==> src/rtl/pvr_pkg.sv <==
// Shared definitions for the PVR VRAM arbiter: FSM state encoding and VRAM bus widths.
package pvr_pkg;

  localparam int VRAM_AW = 24;
  localparam int VRAM_DW = 32;

  typedef enum logic [1:0] {
    ST_IDLE      = 2'd0,
    ST_ISSUE     = 2'd1,
    ST_WAIT_DATA = 2'd2
  } pvr_state_e;

endpackage

==> src/rtl/pvr_vram_arbiter_if.sv <==
// Requester and VRAM command bus of the PVR VRAM arbiter; master = arbiter side.
// Optional PVR_VRAM_ARB_LOCK_EN adds the per-requester req_lock signal.
interface pvr_vram_arbiter_if #(
  parameter int NUM_REQ = 3
);
  import pvr_pkg::*;

  logic [NUM_REQ-1:0]         req_rd;
  logic [NUM_REQ-1:0]         req_wr;
  logic [NUM_REQ*VRAM_AW-1:0] req_addr;
  logic [NUM_REQ*VRAM_DW-1:0] req_wdata;
  logic [NUM_REQ-1:0]         req_ack;
  logic [VRAM_DW-1:0]         req_rdata;
`ifdef PVR_VRAM_ARB_LOCK_EN
  logic [NUM_REQ-1:0]         req_lock;
`endif

  logic                       vram_rd;
  logic                       vram_wr;
  logic [VRAM_AW-1:0]         vram_addr;
  logic [VRAM_DW-1:0]         vram_wdata;
  logic                       vram_wait;
  logic [VRAM_DW-1:0]         vram_din;
  logic                       vram_valid;

  modport master (
`ifdef PVR_VRAM_ARB_LOCK_EN
    input  req_lock,
`endif
    input  req_rd, req_wr, req_addr, req_wdata,
    output req_ack, req_rdata,
    output vram_rd, vram_wr, vram_addr, vram_wdata,
    input  vram_wait, vram_din, vram_valid
  );

  modport slave (
`ifdef PVR_VRAM_ARB_LOCK_EN
    output req_lock,
`endif
    output req_rd, req_wr, req_addr, req_wdata,
    input  req_ack, req_rdata,
    input  vram_rd, vram_wr, vram_addr, vram_wdata,
    output vram_wait, vram_din, vram_valid
  );

endinterface

==> src/rtl/pvr_rr_pick.sv <==
// Round-robin priority encoder: first active request after 'last', wrapping modulo NUM_REQ.
module pvr_rr_pick #(
  parameter int NUM_REQ = 3,
  parameter int IW      = (NUM_REQ > 1) ? $clog2(NUM_REQ) : 1
) (
  input  logic [NUM_REQ-1:0] req,
  input  logic [IW-1:0]      last,
  output logic [IW-1:0]      pick,
  output logic               valid
);

  always_comb begin
    int idx;
    // NOTE: outputs get a default before the loop so every path assigns them and no latch is inferred.
    pick  = '0;
    valid = 1'b0;
    idx   = 0;
    for (int i = 1; i <= NUM_REQ; i++) begin
      idx = (int'(last) + i) % NUM_REQ;
      if (!valid && req[idx]) begin
        pick  = IW'(idx);
        valid = 1'b1;
      end
    end
  end

endmodule

==> src/rtl/pvr_vram_arbiter.sv <==
// Single-outstanding VRAM arbiter with round-robin grant and bounded per-owner bursts.
// Define PVR_VRAM_ARB_LOCK_EN to let an owner holding req_lock keep the grant past BURST_MAX.
module pvr_vram_arbiter
  import pvr_pkg::*;
#(
  parameter int NUM_REQ   = 3,
  parameter int BURST_MAX = 16
) (
  input  logic                       clock,
  input  logic                       reset,
  pvr_vram_arbiter_if.master         bus
);

  localparam int IW = (NUM_REQ > 1) ? $clog2(NUM_REQ) : 1;
  localparam int BW = $clog2(BURST_MAX + 1);
  localparam logic [BW-1:0] BURST_LIM = BW'(BURST_MAX);

  pvr_state_e          state_q, state_d;
  logic [IW-1:0]       owner_q, owner_d;
  logic [IW-1:0]       last_owner_q, last_owner_d;
  logic [BW-1:0]       burst_cnt_q, burst_cnt_d;
  logic                post_ack_q, post_ack_d;
  logic                rd_q, rd_d, wr_q, wr_d;
  logic [VRAM_AW-1:0]  addr_q, addr_d;
  logic [VRAM_DW-1:0]  wdata_q, wdata_d;
  logic [NUM_REQ-1:0]  ack_q, ack_d;
  logic [VRAM_DW-1:0]  rdata_q, rdata_d;

  logic [IW-1:0]       pick;
  logic                pick_valid;
  logic                owner_req;
  logic                burst_ok;
  logic                issue;
  logic [IW-1:0]       issue_idx;

  pvr_rr_pick #(.NUM_REQ(NUM_REQ), .IW(IW)) u_rr_pick (
    .req   (bus.req_rd | bus.req_wr),
    .last  (last_owner_q),
    .pick  (pick),
    .valid (pick_valid)
  );

  assign owner_req = bus.req_rd[owner_q] | bus.req_wr[owner_q];

`ifdef PVR_VRAM_ARB_LOCK_EN
  assign burst_ok = (burst_cnt_q < BURST_LIM) || bus.req_lock[owner_q];
`else
  assign burst_ok = (burst_cnt_q < BURST_LIM);
`endif

  always_comb begin
    state_d      = state_q;
    owner_d      = owner_q;
    last_owner_d = last_owner_q;
    burst_cnt_d  = burst_cnt_q;
    rd_d         = rd_q;
    wr_d         = wr_q;
    addr_d       = addr_q;
    wdata_d      = wdata_q;
    ack_d        = '0;
    rdata_d      = rdata_q;
    post_ack_d   = |ack_q;
    issue        = 1'b0;
    issue_idx    = owner_q;

    unique case (state_q)
      // While an ack is on the bus the requesters still show the completed request, so wait
      // one cycle; the following cycle decides between continuing the burst and rotating.
      ST_IDLE: begin
        if (ack_q == '0) begin
          if (post_ack_q && owner_req && burst_ok) begin
            issue = 1'b1;
            if (burst_cnt_q < BURST_LIM) burst_cnt_d = burst_cnt_q + 1'b1;
          end else if (pick_valid) begin
            issue        = 1'b1;
            issue_idx    = pick;
            owner_d      = pick;
            last_owner_d = pick;
            burst_cnt_d  = BW'(1);
          end
        end
      end
      ST_ISSUE: begin
        if (!bus.vram_wait) begin
          rd_d = 1'b0;
          wr_d = 1'b0;
          if (wr_q) begin
            ack_d[owner_q] = 1'b1;
            state_d        = ST_IDLE;
          end else begin
            state_d = ST_WAIT_DATA;
          end
        end
      end
      ST_WAIT_DATA: begin
        if (bus.vram_valid) begin
          rdata_d        = bus.vram_din;
          ack_d[owner_q] = 1'b1;
          state_d        = ST_IDLE;
        end
      end
      default: state_d = ST_IDLE;
    endcase

    // Write wins when a requester raises both rd and wr.
    if (issue) begin
      wr_d    = bus.req_wr[issue_idx];
      rd_d    = ~bus.req_wr[issue_idx];
      addr_d  = bus.req_addr[int'(issue_idx)*VRAM_AW +: VRAM_AW];
      wdata_d = bus.req_wdata[int'(issue_idx)*VRAM_DW +: VRAM_DW];
      state_d = ST_ISSUE;
    end
  end

  // NOTE: sequential state uses non-blocking assignments so every register samples pre-edge values.
  always_ff @(posedge clock) begin
    if (reset) begin
      state_q      <= ST_IDLE;
      owner_q      <= '0;
      last_owner_q <= IW'(NUM_REQ - 1);
      burst_cnt_q  <= '0;
      post_ack_q   <= 1'b0;
      rd_q         <= 1'b0;
      wr_q         <= 1'b0;
      addr_q       <= '0;
      wdata_q      <= '0;
      ack_q        <= '0;
      rdata_q      <= '0;
    end else begin
      state_q      <= state_d;
      owner_q      <= owner_d;
      last_owner_q <= last_owner_d;
      burst_cnt_q  <= burst_cnt_d;
      post_ack_q   <= post_ack_d;
      rd_q         <= rd_d;
      wr_q         <= wr_d;
      addr_q       <= addr_d;
      wdata_q      <= wdata_d;
      ack_q        <= ack_d;
      rdata_q      <= rdata_d;
    end
  end

  assign bus.req_ack    = ack_q;
  assign bus.req_rdata  = rdata_q;
  assign bus.vram_rd    = rd_q;
  assign bus.vram_wr    = wr_q;
  assign bus.vram_addr  = addr_q;
  assign bus.vram_wdata = wdata_q;

endmodule

==> src/flat_wrapper.sv <==
// flat-port wrapper written by rule: the top's interface ports become plain ports
module pvr_vram_arbiter_flat import pvr_pkg::*;
#(
  parameter int NUM_REQ   = 3,
  parameter int BURST_MAX = 16
)
  (clock, reset, bus_req_rd, bus_req_wr, bus_req_addr, bus_req_wdata, bus_req_ack, bus_req_rdata, bus_vram_rd, bus_vram_wr, bus_vram_addr, bus_vram_wdata, bus_vram_wait, bus_vram_din, bus_vram_valid);
  pvr_vram_arbiter_if #(.NUM_REQ(NUM_REQ)) bus_i ();
  input  logic clock;
  input  logic reset;
  input wire logic [$bits(bus_i.req_rd)-1:0] bus_req_rd;
  input wire logic [$bits(bus_i.req_wr)-1:0] bus_req_wr;
  input wire logic [$bits(bus_i.req_addr)-1:0] bus_req_addr;
  input wire logic [$bits(bus_i.req_wdata)-1:0] bus_req_wdata;
  output wire logic [$bits(bus_i.req_ack)-1:0] bus_req_ack;
  output wire logic [$bits(bus_i.req_rdata)-1:0] bus_req_rdata;
  output wire logic [$bits(bus_i.vram_rd)-1:0] bus_vram_rd;
  output wire logic [$bits(bus_i.vram_wr)-1:0] bus_vram_wr;
  output wire logic [$bits(bus_i.vram_addr)-1:0] bus_vram_addr;
  output wire logic [$bits(bus_i.vram_wdata)-1:0] bus_vram_wdata;
  input wire logic [$bits(bus_i.vram_wait)-1:0] bus_vram_wait;
  input wire logic [$bits(bus_i.vram_din)-1:0] bus_vram_din;
  input wire logic [$bits(bus_i.vram_valid)-1:0] bus_vram_valid;
  assign bus_i.req_rd = bus_req_rd;
  assign bus_i.req_wr = bus_req_wr;
  assign bus_i.req_addr = bus_req_addr;
  assign bus_i.req_wdata = bus_req_wdata;
  assign bus_req_ack = bus_i.req_ack;
  assign bus_req_rdata = bus_i.req_rdata;
  assign bus_vram_rd = bus_i.vram_rd;
  assign bus_vram_wr = bus_i.vram_wr;
  assign bus_vram_addr = bus_i.vram_addr;
  assign bus_vram_wdata = bus_i.vram_wdata;
  assign bus_i.vram_wait = bus_vram_wait;
  assign bus_i.vram_din = bus_vram_din;
  assign bus_i.vram_valid = bus_vram_valid;
  pvr_vram_arbiter #(.NUM_REQ(NUM_REQ), .BURST_MAX(BURST_MAX)) u_core (.clock(clock), .reset(reset), .bus(bus_i));
endmodule
==> config.mk <==
export PLATFORM = asap7
export DESIGN_NAME = pvr_vram_arbiter_flat
export DESIGN_NICKNAME = d
export VERILOG_FILES = /design/src/rtl/pvr_pkg.sv /design/src/rtl/pvr_vram_arbiter_if.sv /design/src/rtl/pvr_rr_pick.sv /design/src/rtl/pvr_vram_arbiter.sv /design/src/flat_wrapper.sv
export SDC_FILE = /design/constraint.sdc
export NUM_CORES = 1
export LEC_CHECK = 0
export ABC_AREA = 1
export BUFFER_PORTS_ARGS = -buffer_cell BUFx3_ASAP7_75t_R
export CAP_MARGIN = 20
export CORE_MARGIN = 2.5
export CORE_UTILIZATION = 50
export CORNER = WC
export DETAILED_ROUTE_END_ITERATION = 8
export PLACE_DENSITY_LB_ADDON = 0.1
export SYNTH_ARGS = -nofsm -noshare
export SYNTH_HDL_FRONTEND = slang
export SYNTH_SLANG_ARGS = --single-unit
==> constraint.sdc <==
# times in ps, capacitances in fF
create_clock -name clock -period 710 [get_ports clock]
set_input_delay 0 -clock clock [delete_from_list [all_inputs] [get_ports clock]]
set_output_delay 0 -clock clock [all_outputs]
set_load 5 [all_outputs]
==> Yosys cells after proc, flatten, opt, wreduce, memory -nomap -nowiden <==
Cells that the tools add are included.
{ "word_totals": {"ff_bits": 105, "wordCells": 109, "in_bits": 210} }
{ "classes": {"n_eq_ne": 9, "n_div": 3, "n_reduce_logical": 19, "add_sub_neg": 4, "n_mux": 47, "n_shift": 2, "order_cmp": 7, "n_mul": 1, "bitwise": 5} }
{ "op_table": {"columns": ["op", "count"], "rows": [
  ["$lt A32 B4 Y1 const B", 3],
  ["$mod A32 B3 Y32 const B", 3],
  ["$shiftx A96 B8 Y32", 1],
  ["$shiftx A72 B32 Y24", 1],
  ["$mux W1", 22],
  ["$mux W2", 10],
  ["$mux W5", 3],
  ["$bmux W1 S2", 6],
  ["$mux W3", 3],
  ["$reduce_and A4 Y1", 2],
  ["$add A2 B2 Y3 const B", 2],
  ["$lt A2 B3 Y1 const B", 2],
  ["$ne A2 B1 Y1 const B", 3],
  ["$ne A3 B2 Y1 const B", 2],
  ["$pmux W2 S3", 1],
  ["$pmux W3 S2", 1],
  ["$reduce_and A3 Y1", 2],
  ["$add A5 B1 Y5 const B", 1],
  ["$logic_and A1 B1 Y1", 5],
  ["$lt A5 B5 Y1 const B", 1],
  ["$mul A2 B2 Y4 const B", 1],
  ["$ne A2 B2 Y1 const B", 2],
  ["$reduce_and A2 Y1", 2],
  ["$reduce_bool A2 Y1", 2],
  ["13 further kinds", 16]
]} }

==> Logic depth before layout (Yosys ltp) <==
Gate-level depths: netlist of the first run.
{ "logic_depth": {"ltp_word": 20, "mapped_depth": 16, "depth_no_buf": 14} }

==> By module <==
A second synthesis of the first run with hierarchy kept.
{ "hier_totals": {"hier_cells": 833, "hier_area_um2": 98.969} }
{ "modules_own_cells": {"columns": ["mod", "seq_area_each_um2", "cells_per_inst", "n_inst", "area_per_inst_um2"], "rows": [
  ["pvr_vram_arbiter", 30.618, 800, 1, 94.610],
  ["pvr_rr_pick", 0.000, 33, 1, 4.359]
]} }

==> Worst setup path before layout of the first run <==
OpenSTA, ideal clock, no wires.
{ "synth_path": {"path_kind": "register to register", "startpoint": "register u_core.last_owner_q[0]", "endpoint": "register u_core.addr_q[0] (netlist: u_core.bus.vram_addr[0])", "stages_incl_launch_ff": 15, "period_less_slack_ps": 619.5, "setup_slack_ps": 90.5, "arrival_ps": 589.4, "cell_sequence": "DFFHQNx1 INVx1 NOR2x1 NAND2x1 NAND2x1 NOR2x1 NOR2x1 AOI21x1 NAND2x2 NAND2x1 OAI21x1 BUFx2 BUFx2 AO21x1 AOI21x1"} }
{ "synth_between": {"elab_chain_len": 18} }
{ "synth_rtl": {"columns": ["item", "line_no", "text"], "rows": [
  ["from (decl)", "pvr_vram_arbiter.sv:20", "logic [IW-1:0] last_owner_q, last_owner_d;"],
  ["from (signal assigned)", "pvr_vram_arbiter.sv:120", "last_owner_q <= IW'(NUM_REQ - 1);"],
  ["from (signal assigned)", "pvr_vram_arbiter.sv:132", "last_owner_q <= last_owner_d;"],
  ["$add A2 B1 Y3", "pvr_rr_pick.sv:19", "idx = (int'(last) + i) % NUM_REQ;"],
  ["$mod A32 B3 Y32", "pvr_rr_pick.sv:19", null],
  ["$bmux W1 S2", "pvr_rr_pick.sv:20", "if (!valid && req[idx]) begin"],
  ["$mux W1 (implied by the code) (2 in series)", "pvr_rr_pick.sv:20", null],
  ["$mux W1", "pvr_rr_pick.sv:20", null],
  ["$logic_not A1 Y1", "pvr_rr_pick.sv:20", null],
  ["$logic_and A1 B1 Y1", "pvr_rr_pick.sv:20", null],
  ["$mux W1", "pvr_rr_pick.sv:20", null],
  ["$logic_not A1 Y1", "pvr_rr_pick.sv:20", null],
  ["$logic_and A1 B1 Y1", "pvr_rr_pick.sv:20", null],
  ["$mux W2 / $mux W1 (equally long branches)", "pvr_rr_pick.sv:20", null],
  ["$mux W2", "pvr_vram_arbiter.sv:74", "end else if (pick_valid) begin"],
  ["$mux W2", "pvr_vram_arbiter.sv:71", "if (post_ack_q && owner_req && burst_ok) begin"],
  ["$mux W2", "pvr_vram_arbiter.sv:70", "if (ack_q == '0) begin"],
  ["$mux W2", "pvr_vram_arbiter.sv:66", "unique case (state_q)"],
  ["$mul A2 B2 Y4", "pvr_vram_arbiter.sv:109", "addr_d = bus.req_addr[int'(issue_idx)*VRAM_AW +: VRAM_AW];"],
  ["$shiftx A72 B32 Y24", "pvr_vram_arbiter.sv:109", null],
  ["to (signal assigned)", "pvr_vram_arbiter.sv:137", "addr_q <= addr_d;"],
  ["to (decl)", "pvr_vram_arbiter.sv:24", "logic [VRAM_AW-1:0] addr_q, addr_d;"]
]} }
Parallel ways exist; a longest one is shown, timed or not. The select of a mux whose other input is x is not followed.
A chain may end at the register's enable or synchronous reset.

==> Worst setup path in the final report of the first run <==
{ "layout_path": {"startpoint": "register u_core.last_owner_q[1]", "endpoint": "register u_core.addr_q[20] (netlist: u_core.bus.vram_addr[20])"} }
Same word-level chain as after synthesis.

==> results of run 1 <==
[repair_timing]
action | in CTS | in global routing
gates resized for setup | 0 | 10
endpoints found under the hold margin | 94 | 85
hold buffers | 246 | 282
endpoints found under the setup margin | 0 | 35
setup buffers | 0 | 4
[stage by stage]
step	std cells	setup TNS, ps	area, um^2	setup slack (ps)	hold slack (ps)
2_1_floorplan	839	0	94.0	90.5	17.1
3_3_place_gp	1200	0	120	73.7	40.5
3_5_place_dp	1200	0	120	62.2	40.7
4_1_cts	1462	0	140	6.74	-53.7
5_1_grt	1748	-54.8	162	-11.2	0.262
6_report	1748	0	162	7.43	3.18
[worst max-delay path, cell delays in order, from the launching register on]
cell and delay (ps):
DFFHQNx1 97, INVx1 27, NOR2x1 45, NAND2x1 27, NAND2x1 34, NOR2x1 31
NOR2x1 24, AOI21x1 33, NAND2x2 42, NOR2x2 31, NOR2x2 38, BUFx10 73
NAND2x1 31, AO21x1 38, BUFx2 31, AOI21x1 17, BUFx2 30
[worst min-delay path by stage]
stage	from	end	slack (ps)
after floorplan	bus_vram_din[0]	u_core.bus.req_rdata[0]	17
after global placement	bus_vram_din[0]	u_core.bus.req_rdata[0]	41
after detailed placement	bus_vram_din[0]	u_core.bus.req_rdata[0]	41
after CTS	bus_req_wdata[66]	u_core.bus.vram_wdata[2]	-54
after global routing	bus_vram_din[15]	u_core.bus.req_rdata[15]	0.3
final	bus_req_wdata[57]	u_core.bus.vram_wdata[25]	3
[final cells by class]
cell class,instances,share of cell area [%]
clock buffer,9,0.568
clock inverter,7,0.848
inverter,122,3.37
multi-input combinational,554,33.0
sequential,105,18.9
tap,100,1.80
timing repair buffer,851,41.5
[cells by family (layout without fill, tap and decap cells)]
family                 after synthesis  in the layout  synth area share [%]
flip-flops                         105            105                  32.6
buffers and inverters              180            989                  10.8
XOR/XNOR                             1              1                 0.171
AND/OR/NAND/NOR                    233            233                  22.1
AO/OA/AOI/OAI                      320            320                  34.3
[cells in the final DEF (no fill, tap or decap), types with 3 or more instances in the layout]
cell,instances
AND2x2,8
AOI21x1,63
INVx1,118
DFFHQNx1,105
BUFx3,306
AO21x1,119
NOR2x2,3
OAI21x1,7
NOR2x1,23
BUFx4,9
BUFx2,538
INVx3,3
NAND2x1,179
AND5x1,3
OA21x2,123
BUFx6f,3
AND3x1,12
[flip-flops by register name, summed over array words and instances, names as in the netlist]
signal	cells
u_core.state_q	2
u_core.post_ack_q	1
u_core.bus.vram_wdata	32
u_core.bus.req_ack	3
u_core.last_owner_q	2
u_core.burst_cnt_q	5
u_core.bus.req_rdata	32
u_core.owner_q	2
u_core.bus.vram_addr	24
u_core.bus.vram_rd	1
u_core.bus.vram_wr	1
[power by group through the flow]
stage               sequential [mW]  clock (mW)  combinational, mW
floorplan                     0.239           0              0.500
global placement              0.241           0              0.611
detailed placement            0.242           0              0.613
CTS                           0.235      0.0768              0.688
global route                  0.239      0.0818              0.813
finish                        0.237      0.0773              0.785
[per-layer routing]
metal  vias to the layer above  track usage (%)  share of wire [%]
M7                           -                0                  0
M6                           0                0                  0
M5                           2             5.55                7.9
M4                         193             6.49                 15
M3                         946             20.0                 49
M2                        5653             20.1                 28
M1                        4302                -                  -
==> impl_summary.log, run 1 <==
INFO  metric status = completed
INFO  metric initial_utilization = 50.9%
INFO  metric most_common_library_cells_after_synthesis = NAND2x1, OA21x2, INVx1
INFO  metric core_occupancy_in_the_finished_layout = 87.7%
INFO  metric finalWeightedCongestion = 0.543
INFO  metric seq_area_frac_synth = 32.6%
INFO  metric worstSkewPairLatency = 102 ps
INFO  metric cp_data_arrival_time = 783 ps
INFO  metric drt_iter0_drc = 226
INFO  metric ys_async_sr_fraction = 0%
INFO  metric syn_nets = 1049
INFO  metric n_fill_cell = 648
INFO  metric tritoncts = built
INFO  metric relSlewSlack = 23.3%
INFO  metric post_route_cells_drive_above_1_share = 61.2%
INFO  metric num_io_pins = 303
INFO  metric drt-total-wl = 3.91 mm
INFO  metric fp.dieArea = 350 um^2
INFO  metric endpoint_kind = flop
INFO  metric hold_depth = 6
INFO  metric port_buffers = 302
INFO  metric largest_net_degree_at_the_start_of_global_routing = 58
INFO  metric post_synth_inst_count = 839
INFO  metric yosysWarningCount = 1
INFO  metric route.detailed.drc = 0
INFO  metric maxClockFrequency = 1420 MHz
INFO  metric crit_path_max_fanout = 57
INFO  metric dr_wl_m3 = 1.91 mm
INFO  metric wl_m4 = 579 um
INFO  metric sequentialPowerShare = 21.6%
INFO  metric post_drt_wl_per_cell = 2.24 um
INFO  metric r2r_cells = 16
INFO  metric clockRootBuffer = BUFx4
INFO  metric wire_length_of_the_first_global_routing_pass = 4.70 mm
INFO  metric finalSetupViolCount = 0
INFO  metric power.density = 6800 nW/um^2
INFO  metric grt_overflow_total = 0
INFO  metric p_int = 0.598 mW
INFO  metric area_delta_synth_final = 72.1%
INFO  metric startpoint_type = flop
INFO  metric drtPass1Iterations = 5
INFO  metric layout_min_cycle_time = 703 ps
INFO  metric cts_num_sinks = 105
INFO  metric drt.antenna.violating_nets = 0
INFO  metric timing.final.crit_share = 99.0%
INFO  metric ir_worst_vdd = 4540 uV
INFO  metric syn-cell-area = 94.0 um^2
INFO  metric vias_in_the_first_global_route = 9062
INFO  metric dieWidth = 18.7 um
INFO  metric design.core.area = 184 um^2
INFO  metric power.net_switching = 0.499 mW
INFO  metric power.static_leakage = 2150 nW
INFO  metric syn-mean-instance-area = 0.112 um^2
INFO  metric worst_setup_path_endpoint = u_core.bus.vram_addr[20]
INFO  metric timing_max_transition_violations_final = 0
INFO  metric max-clock-path-buffers = 2
INFO  metric worst_r2r_endpoint = u_core.bus.vram_addr[20]
INFO  metric cell_with_the_most_instances_after_synthesis = NAND2x1
INFO  metric register_area = 30.6 um^2
INFO  metric htree_num_levels = 3
INFO  metric area_taken_by_multi_input_logic_gates = 53.3 um^2
INFO  metric yosys_most_used_dff = DFFHQNx1
INFO  metric sum_of_net_half_perimeters_after_detailed_placement = 2.17 mm
INFO  metric ys_types = 27
INFO  metric global_route.usage.total = 10.6%
INFO  metric clockPowerShare = 7.0%
INFO  metric r2r_start = u_core.last_owner_q[1]
INFO  metric min-delay-path-class = input port to flop
INFO  metric routed-via-count = 11100
INFO  metric total_power = 1.10 mW
INFO  metric die_height = 18.7 um
INFO  metric swShare = 45.4%
INFO  metric fin_nets = 1853
INFO  metric proportion_of_netlist_area_held_by_the_largest_area_contributor = 32.6%
INFO  metric combPwrFrac = 71.4%
INFO  metric critical_path.startpoint = u_core.last_owner_q[1]
INFO  metric clock-skew-final = 8.61 ps
INFO  metric detail_route.wirelength.m2 = 1.10 mm
INFO  metric antenna_cells = 0
INFO  metric ys_top_cells_by_area = DFFHQNx1, NAND2x1, OA21x2, AO21x1, AOI21x1
INFO  metric reg2reg_slack = 7 ps
INFO  metric synth-seq-cells = 105
INFO  metric critPathKind = flop to flop
INFO  metric max_slew.worst_pin.slew = 246 ps
INFO  metric clkTransAtPathRegs = 51 ps
INFO  metric detail_route.vias_per_cell = 6.35
INFO  metric cap_viol_max_count = 0
INFO  metric rows = 50
INFO  metric synth_largest_area_cell = DFFHQNx1
INFO  metric hold_viol_final = 0
INFO  metric timing.critical_path.required = 790 ps
INFO  metric cts_made_buffers = 9
Power figures use the tool's default switching activity.
==> inputs of run 2 (changes only) <==
Settings changed: ABC_CLOCK_PERIOD_IN_PS from default to 710, CORE_UTILIZATION 50 to 51, CTS_BUF_LIST from default to BUFx4_ASAP7_75t_R BUFx8_ASAP7_75t_R, RECOVER_POWER from default to 100.
==> impl_summary.log, run 2 (synthesized netlist as in run 1, its figures left out) <==
INFO  metric routed-via-count = 11600
INFO  metric drt.antenna.violating_nets = 0
INFO  metric clockPowerShare = 7.8%
INFO  metric largest_net_degree_at_the_start_of_global_routing = 55
INFO  metric drt_iter0_drc = 190
INFO  metric endpoint_kind = flop
INFO  metric layout_min_cycle_time = 692 ps
INFO  metric cap_viol_max_count = 0
INFO  metric finalWeightedCongestion = 0.559
INFO  metric rows = 49
INFO  metric htree_num_levels = 3
INFO  metric wire_length_of_the_first_global_routing_pass = 4.67 mm
INFO  metric design.core.area = 179 um^2
INFO  metric pre_cts_slack = 41.0 ps
INFO  metric clkTransAtPathRegs = 55 ps
INFO  metric register_area = 30.6 um^2
INFO  metric port_buffers = 302
INFO  metric sum_of_net_half_perimeters_after_detailed_placement = 2.21 mm
INFO  metric cts_num_sinks = 105
INFO  metric max-clock-path-buffers = 2
INFO  metric area_delta_synth_final = 72.1%
INFO  metric swShare = 47.0%
INFO  metric post_drt_wl_per_cell = 2.41 um
INFO  metric num_io_pins = 303
INFO  metric startpoint_type = flop
INFO  metric status = complete, but fails checks
INFO  metric core_occupancy_in_the_finished_layout = 90.5%
INFO  metric global_route.usage.total = 10.6%
INFO  metric die_height = 18.6 um
INFO  metric p_int = 0.573 mW
INFO  metric detail_route.vias_per_cell = 6.60
INFO  metric route.detailed.drc = 0
INFO  metric power.net_switching = 0.511 mW
INFO  metric detail_route.wirelength.m2 = 1.20 mm
INFO  metric violations = hold timing
INFO  metric min-delay-path-class = input port to flop
INFO  metric clock-skew-final = 10.2 ps
INFO  metric maxClockFrequency = 1440 MHz
INFO  metric layout.cells.most_common_list = BUFx2, BUFx3, NAND2x1
INFO  metric clockRootBuffer = BUFx4
INFO  metric fin_nets = 1863
INFO  metric timing.final.crit_share = 97.5%
INFO  metric wl_m4 = 644 um
INFO  metric sequentialPowerShare = 21.9%
INFO  metric dieWidth = 18.6 um
INFO  metric timing_max_transition_violations_final = 0
INFO  metric dr_wl_m3 = 2.05 mm
INFO  metric fp.dieArea = 345 um^2
INFO  metric area_taken_by_multi_input_logic_gates = 53.3 um^2
INFO  metric ir_worst_vdd = 3990 uV
INFO  metric tritoncts = built
INFO  metric n_fill_cell = 644
INFO  metric grt_overflow_total = 0
INFO  metric critPathKind = flop to flop
INFO  metric relSlewSlack = 18.9%
INFO  metric setup_slack = 17.5 ps
INFO  metric power.density = 6720 nW/um^2
INFO  metric drtPass1Iterations = 4
INFO  metric combPwrFrac = 70.3%
INFO  metric antenna_cells = 0
INFO  metric finalSetupViolCount = 0
INFO  metric drt-total-wl = 4.23 mm
INFO  metric max_slew.worst_pin.slew = 259 ps
INFO  metric power.static_leakage = 2070 nW
INFO  metric crit_path_max_fanout = 16
INFO  metric total_power = 1.09 mW
INFO  metric final.setup.tns = 0 ps
INFO  metric initial_utilization = 52.6%
INFO  metric vias_in_the_first_global_route = 8861
INFO  metric post_route_cells_drive_above_1_share = 61.3%
INFO  metric timing.critical_path.required = 791 ps
INFO  metric cp_data_arrival_time = 774 ps
INFO  metric mostFrequentLayoutCell = BUFx2
INFO  metric cts_made_buffers = 9
INFO  metric final.hold.worst_slack = -47.9 ps
INFO  metric worstSkewPairLatency = 105 ps
INFO  metric hold_viol_final = 44
run 2: changes by cell type in the layout (fill, tap and decap cells not counted), moves of 2 or more:
cell | before | now
CKINVDCx8 | 0 | 3
BUFx2 | 538 | 641
INVx3 | 3 | 1
BUFx4f | 2 | 0
CKINVDCx5p33 | 2 | 0
BUFx3 | 306 | 212
run 2: timing repair:
item,in CTS,in global routing
setup buffers,0,3
resized for setup,0,15
setup endpoints to repair,0,46
endpoints found under the hold margin,93,85
hold buffers,245,293
run 2: cell type report:
type	instances	area share, %
clock buffers	9	0.568
repair buffers	861	41.3
inverters	122	3.37
well taps	98	1.77
flip-flops and latches	105	18.9
clock inverters	7	1.15
multi-input cells	554	33.0
run 2: layer usage:
layer	vias up	track usage [%]	share of wire, %
M5	0	6.37	8.0
M2	5885	20.6	28
M4	228	6.67	15
M7	-	0	0
M1	4322	-	-
M3	1148	19.0	48
M6	0	0	0
run 2: metrics by stage:
stage                     cells  hold slack, ps  instance area, um^2
after floorplan             839            17.1                 94.0
after global placement     1199            40.5                  120
after detailed placement   1199            40.7                  120
after CTS                  1460           -56.1                  141
after global routing       1756           -51.7                  162
final                      1756           -47.9                  162
run 2: worst max-delay path, cell delays in order, from the launching register on:
cell and delay (ps):
DFFHQNx1 111, INVx1 41, NOR2x2 33, NAND2x1 25, NAND2x1 27, NOR2x1 36, NOR2x1 25, AOI21x1 42
NAND2x2 36, NOR2x2 30, NOR2x2 28, INVx6 39, BUFx6f 54, NAND2x1 22, BUFx2 32, AO21x1 31
BUFx2 31, AOI21x1 22
run 2: path summary, 6_finish.rpt:
check	from	to	slack (ps)	cells after the start
max reg2reg	u_core.last_owner_q[1]	u_core.bus.vram_wdata[11]	18	17
min reg2reg	u_core.bus.vram_addr[0]	u_core.bus.vram_addr[0]	99	2
max	u_core.last_owner_q[1]	u_core.bus.vram_wdata[11]	18	17
min	bus_req_wdata[87]	u_core.bus.vram_wdata[23]	-48	4
run 2: power by group through the flow:
stage | combinational, mW | sequential, mW | clock (mW)
floorplan | 0.500 | 0.239 | 0
global placement | 0.610 | 0.241 | 0
detailed placement | 0.612 | 0.242 | 0
CTS | 0.669 | 0.235 | 0.0831
global route | 0.787 | 0.240 | 0.0875
finish | 0.764 | 0.238 | 0.0844
==> inputs of run 3 (changes only) <==
Settings changed: CTS_CLUSTER_SIZE from default to 20, MAX_ROUTING_LAYER from default to M5.
==> impl_summary.log, run 3 (synthesized netlist as in run 1, its figures left out) <==
INFO  metric status = complete, but fails checks
INFO  metric violations = hold timing
INFO  metric cts_num_sinks = 105
INFO  metric ir_worst_vdd = 3180 uV
INFO  metric hold_end = u_core.bus.vram_wdata[16]
INFO  metric rows = 49
INFO  metric clockRootBuffer = BUFx4
INFO  metric r2r_cells = 14
INFO  metric relSlewSlack = 18.9%
INFO  metric sum_of_net_half_perimeters_after_detailed_placement = 2.17 mm
INFO  metric worstSkewPairLatency = 103 ps
INFO  metric drt_iter0_drc = 176
INFO  metric clock-skew-final = 9.84 ps
INFO  metric endpoint_kind = flop
INFO  metric dieWidth = 18.6 um
INFO  metric num_io_pins = 303
INFO  metric timing.final.crit_share = 98.0%
INFO  metric hold_viol_final = 16
INFO  metric reg2reg_slack = 14 ps
INFO  metric fin_nets = 1855
INFO  metric worst_r2r_endpoint = u_core.bus.vram_wdata[13]
INFO  metric initial_utilization = 52.6%
INFO  metric r2r_start = u_core.last_owner_q[1]
INFO  metric post_route_cells_drive_above_1_share = 61.2%
INFO  metric cap_viol_max_count = 0
INFO  metric post_drt_wl_per_cell = 2.33 um
INFO  metric critical_path.startpoint = u_core.last_owner_q[1]
INFO  metric hold_depth = 5
INFO  metric finalSetupViolCount = 0
INFO  metric grt_overflow_total = 0
INFO  metric htree_num_levels = 3
INFO  metric largest_net_degree_at_the_start_of_global_routing = 63
INFO  metric max_slew.worst_pin.slew = 259 ps
INFO  metric min-delay-path-class = input port to flop
INFO  metric power.density = 6720 nW/um^2
INFO  metric layout.cells.most_common_list = BUFx2, BUFx3, NAND2x1
INFO  metric drtPass1Iterations = 6
INFO  metric vias_in_the_first_global_route = 8824
INFO  metric timing_max_transition_violations_final = 0
INFO  metric antenna_cells = 0
INFO  metric layout_min_cycle_time = 696 ps
INFO  metric routed-via-count = 11200
INFO  metric timing.critical_path.required = 811 ps
INFO  metric worstHoldStart = bus_req_wdata[16]
INFO  metric core_occupancy_in_the_finished_layout = 89.6%
INFO  metric maxClockFrequency = 1440 MHz
INFO  metric startpoint_type = flop
INFO  metric final.hold.worst_slack = -24.1 ps
INFO  metric mostFrequentLayoutCell = BUFx2
INFO  metric area_delta_synth_final = 70.4%
INFO  metric clkTransAtPathRegs = 51 ps
INFO  metric finalWeightedCongestion = 0.603
INFO  metric wire_length_of_the_first_global_routing_pass = 4.68 mm
INFO  metric crit_path_max_fanout = 54
INFO  metric fp.dieArea = 345 um^2
INFO  metric route.detailed.drc = 0
INFO  metric drt-total-wl = 4.07 mm
INFO  metric tritoncts = built
INFO  metric detail_route.vias_per_cell = 6.43
INFO  metric critPathKind = flop to flop
INFO  metric cts_made_buffers = 9
INFO  metric drt.antenna.violating_nets = 0
INFO  metric global_route.usage.total = 13.9%
INFO  metric max-clock-path-buffers = 2
INFO  metric cp_data_arrival_time = 797 ps
INFO  metric power.static_leakage = 2060 nW
INFO  metric die_height = 18.6 um
INFO  metric design.core.area = 179 um^2
INFO  metric port_buffers = 302
## run 3: cell count changes in the layout (fill, tap and decap cells not counted), sizes merged
cell and delta:
INV +3, CKINVDC -3, BUF -8
## run 3: how the worst max path moves through the flow
stage,slack (ps),to,cells after the start
global route,-10,u_core.bus.vram_wdata[27],16
detailed placement,51,u_core.bus.vram_addr[9],14
floorplan,91,u_core.bus.vram_addr[0],14
CTS,8,u_core.bus.vram_wdata[17],16
finish,14,u_core.bus.vram_wdata[13],14
global placement,57,u_core.bus.vram_addr[17],14
## run 3: worst max-delay path, stage by stage (launching register included)
cell and delay [ps]:
DFFHQNx1 95, BUFx6f 38, XOR2x2 64, NOR2x1 32
NOR2x1 40, NOR2x1 25, AOI21x1 38, NAND2x2 35
NAND2x1 28, OAI21x1 32, INVx3 24, BUFx4 92
OA21x2 68, AOI21x1 18, BUFx2 31
## run 3: power breakdown
group | total (mW) | internal (mW) | switching, mW
sequential | 0.238 | 0.212 | 0.0255
combinational | 0.760 | 0.336 | 0.422
clock | 0.0782 | 0.0239 | 0.0543
## run 3: timing repair
action	CTS	global route
endpoints found under the hold margin	93	81
resized for setup	0	10
hold buffers	244	292
setup buffers	0	1
setup endpoints to repair	0	42
## run 3: area by class of cell
| class | instances | area [um^2] |
|---|---|---|
| fill | 629 | 18.5 |
| tap | 98 | 2.86 |
| clock inverter | 7 | 1.14 |
| sequential | 105 | 30.6 |
| inverter | 122 | 5.45 |
| multi-input combinational | 554 | 53.3 |
| timing repair buffer | 853 | 65.8 |
| clock buffer | 9 | 0.919 |
## run 3: through the flow
stage                     std cells  setup TNS (ps)  power, mW  area (um^2)  worst slack (ps)
after floorplan                 839               0      0.739         94.0              90.5
after global placement         1195               0      0.850          120              57.1
after detailed placement       1195               0      0.853          120              51.2
after CTS                      1455               0      0.990          140              7.67
after global routing           1748           -35.1       1.11          160             -9.80
final                          1748               0       1.08          160              14.1
## run 3: layer usage
metal / up-vias / track usage [%] / wire [um]
M1: 4306 / - / -
M2: 5716 / 20.3 / 1180
M3: 975 / 19.4 / 1990
M4: 236 / 6.71 / 563
M5: 0 / 6.26 / 340
M6: 0 / - / 0
M7: - / - / 0
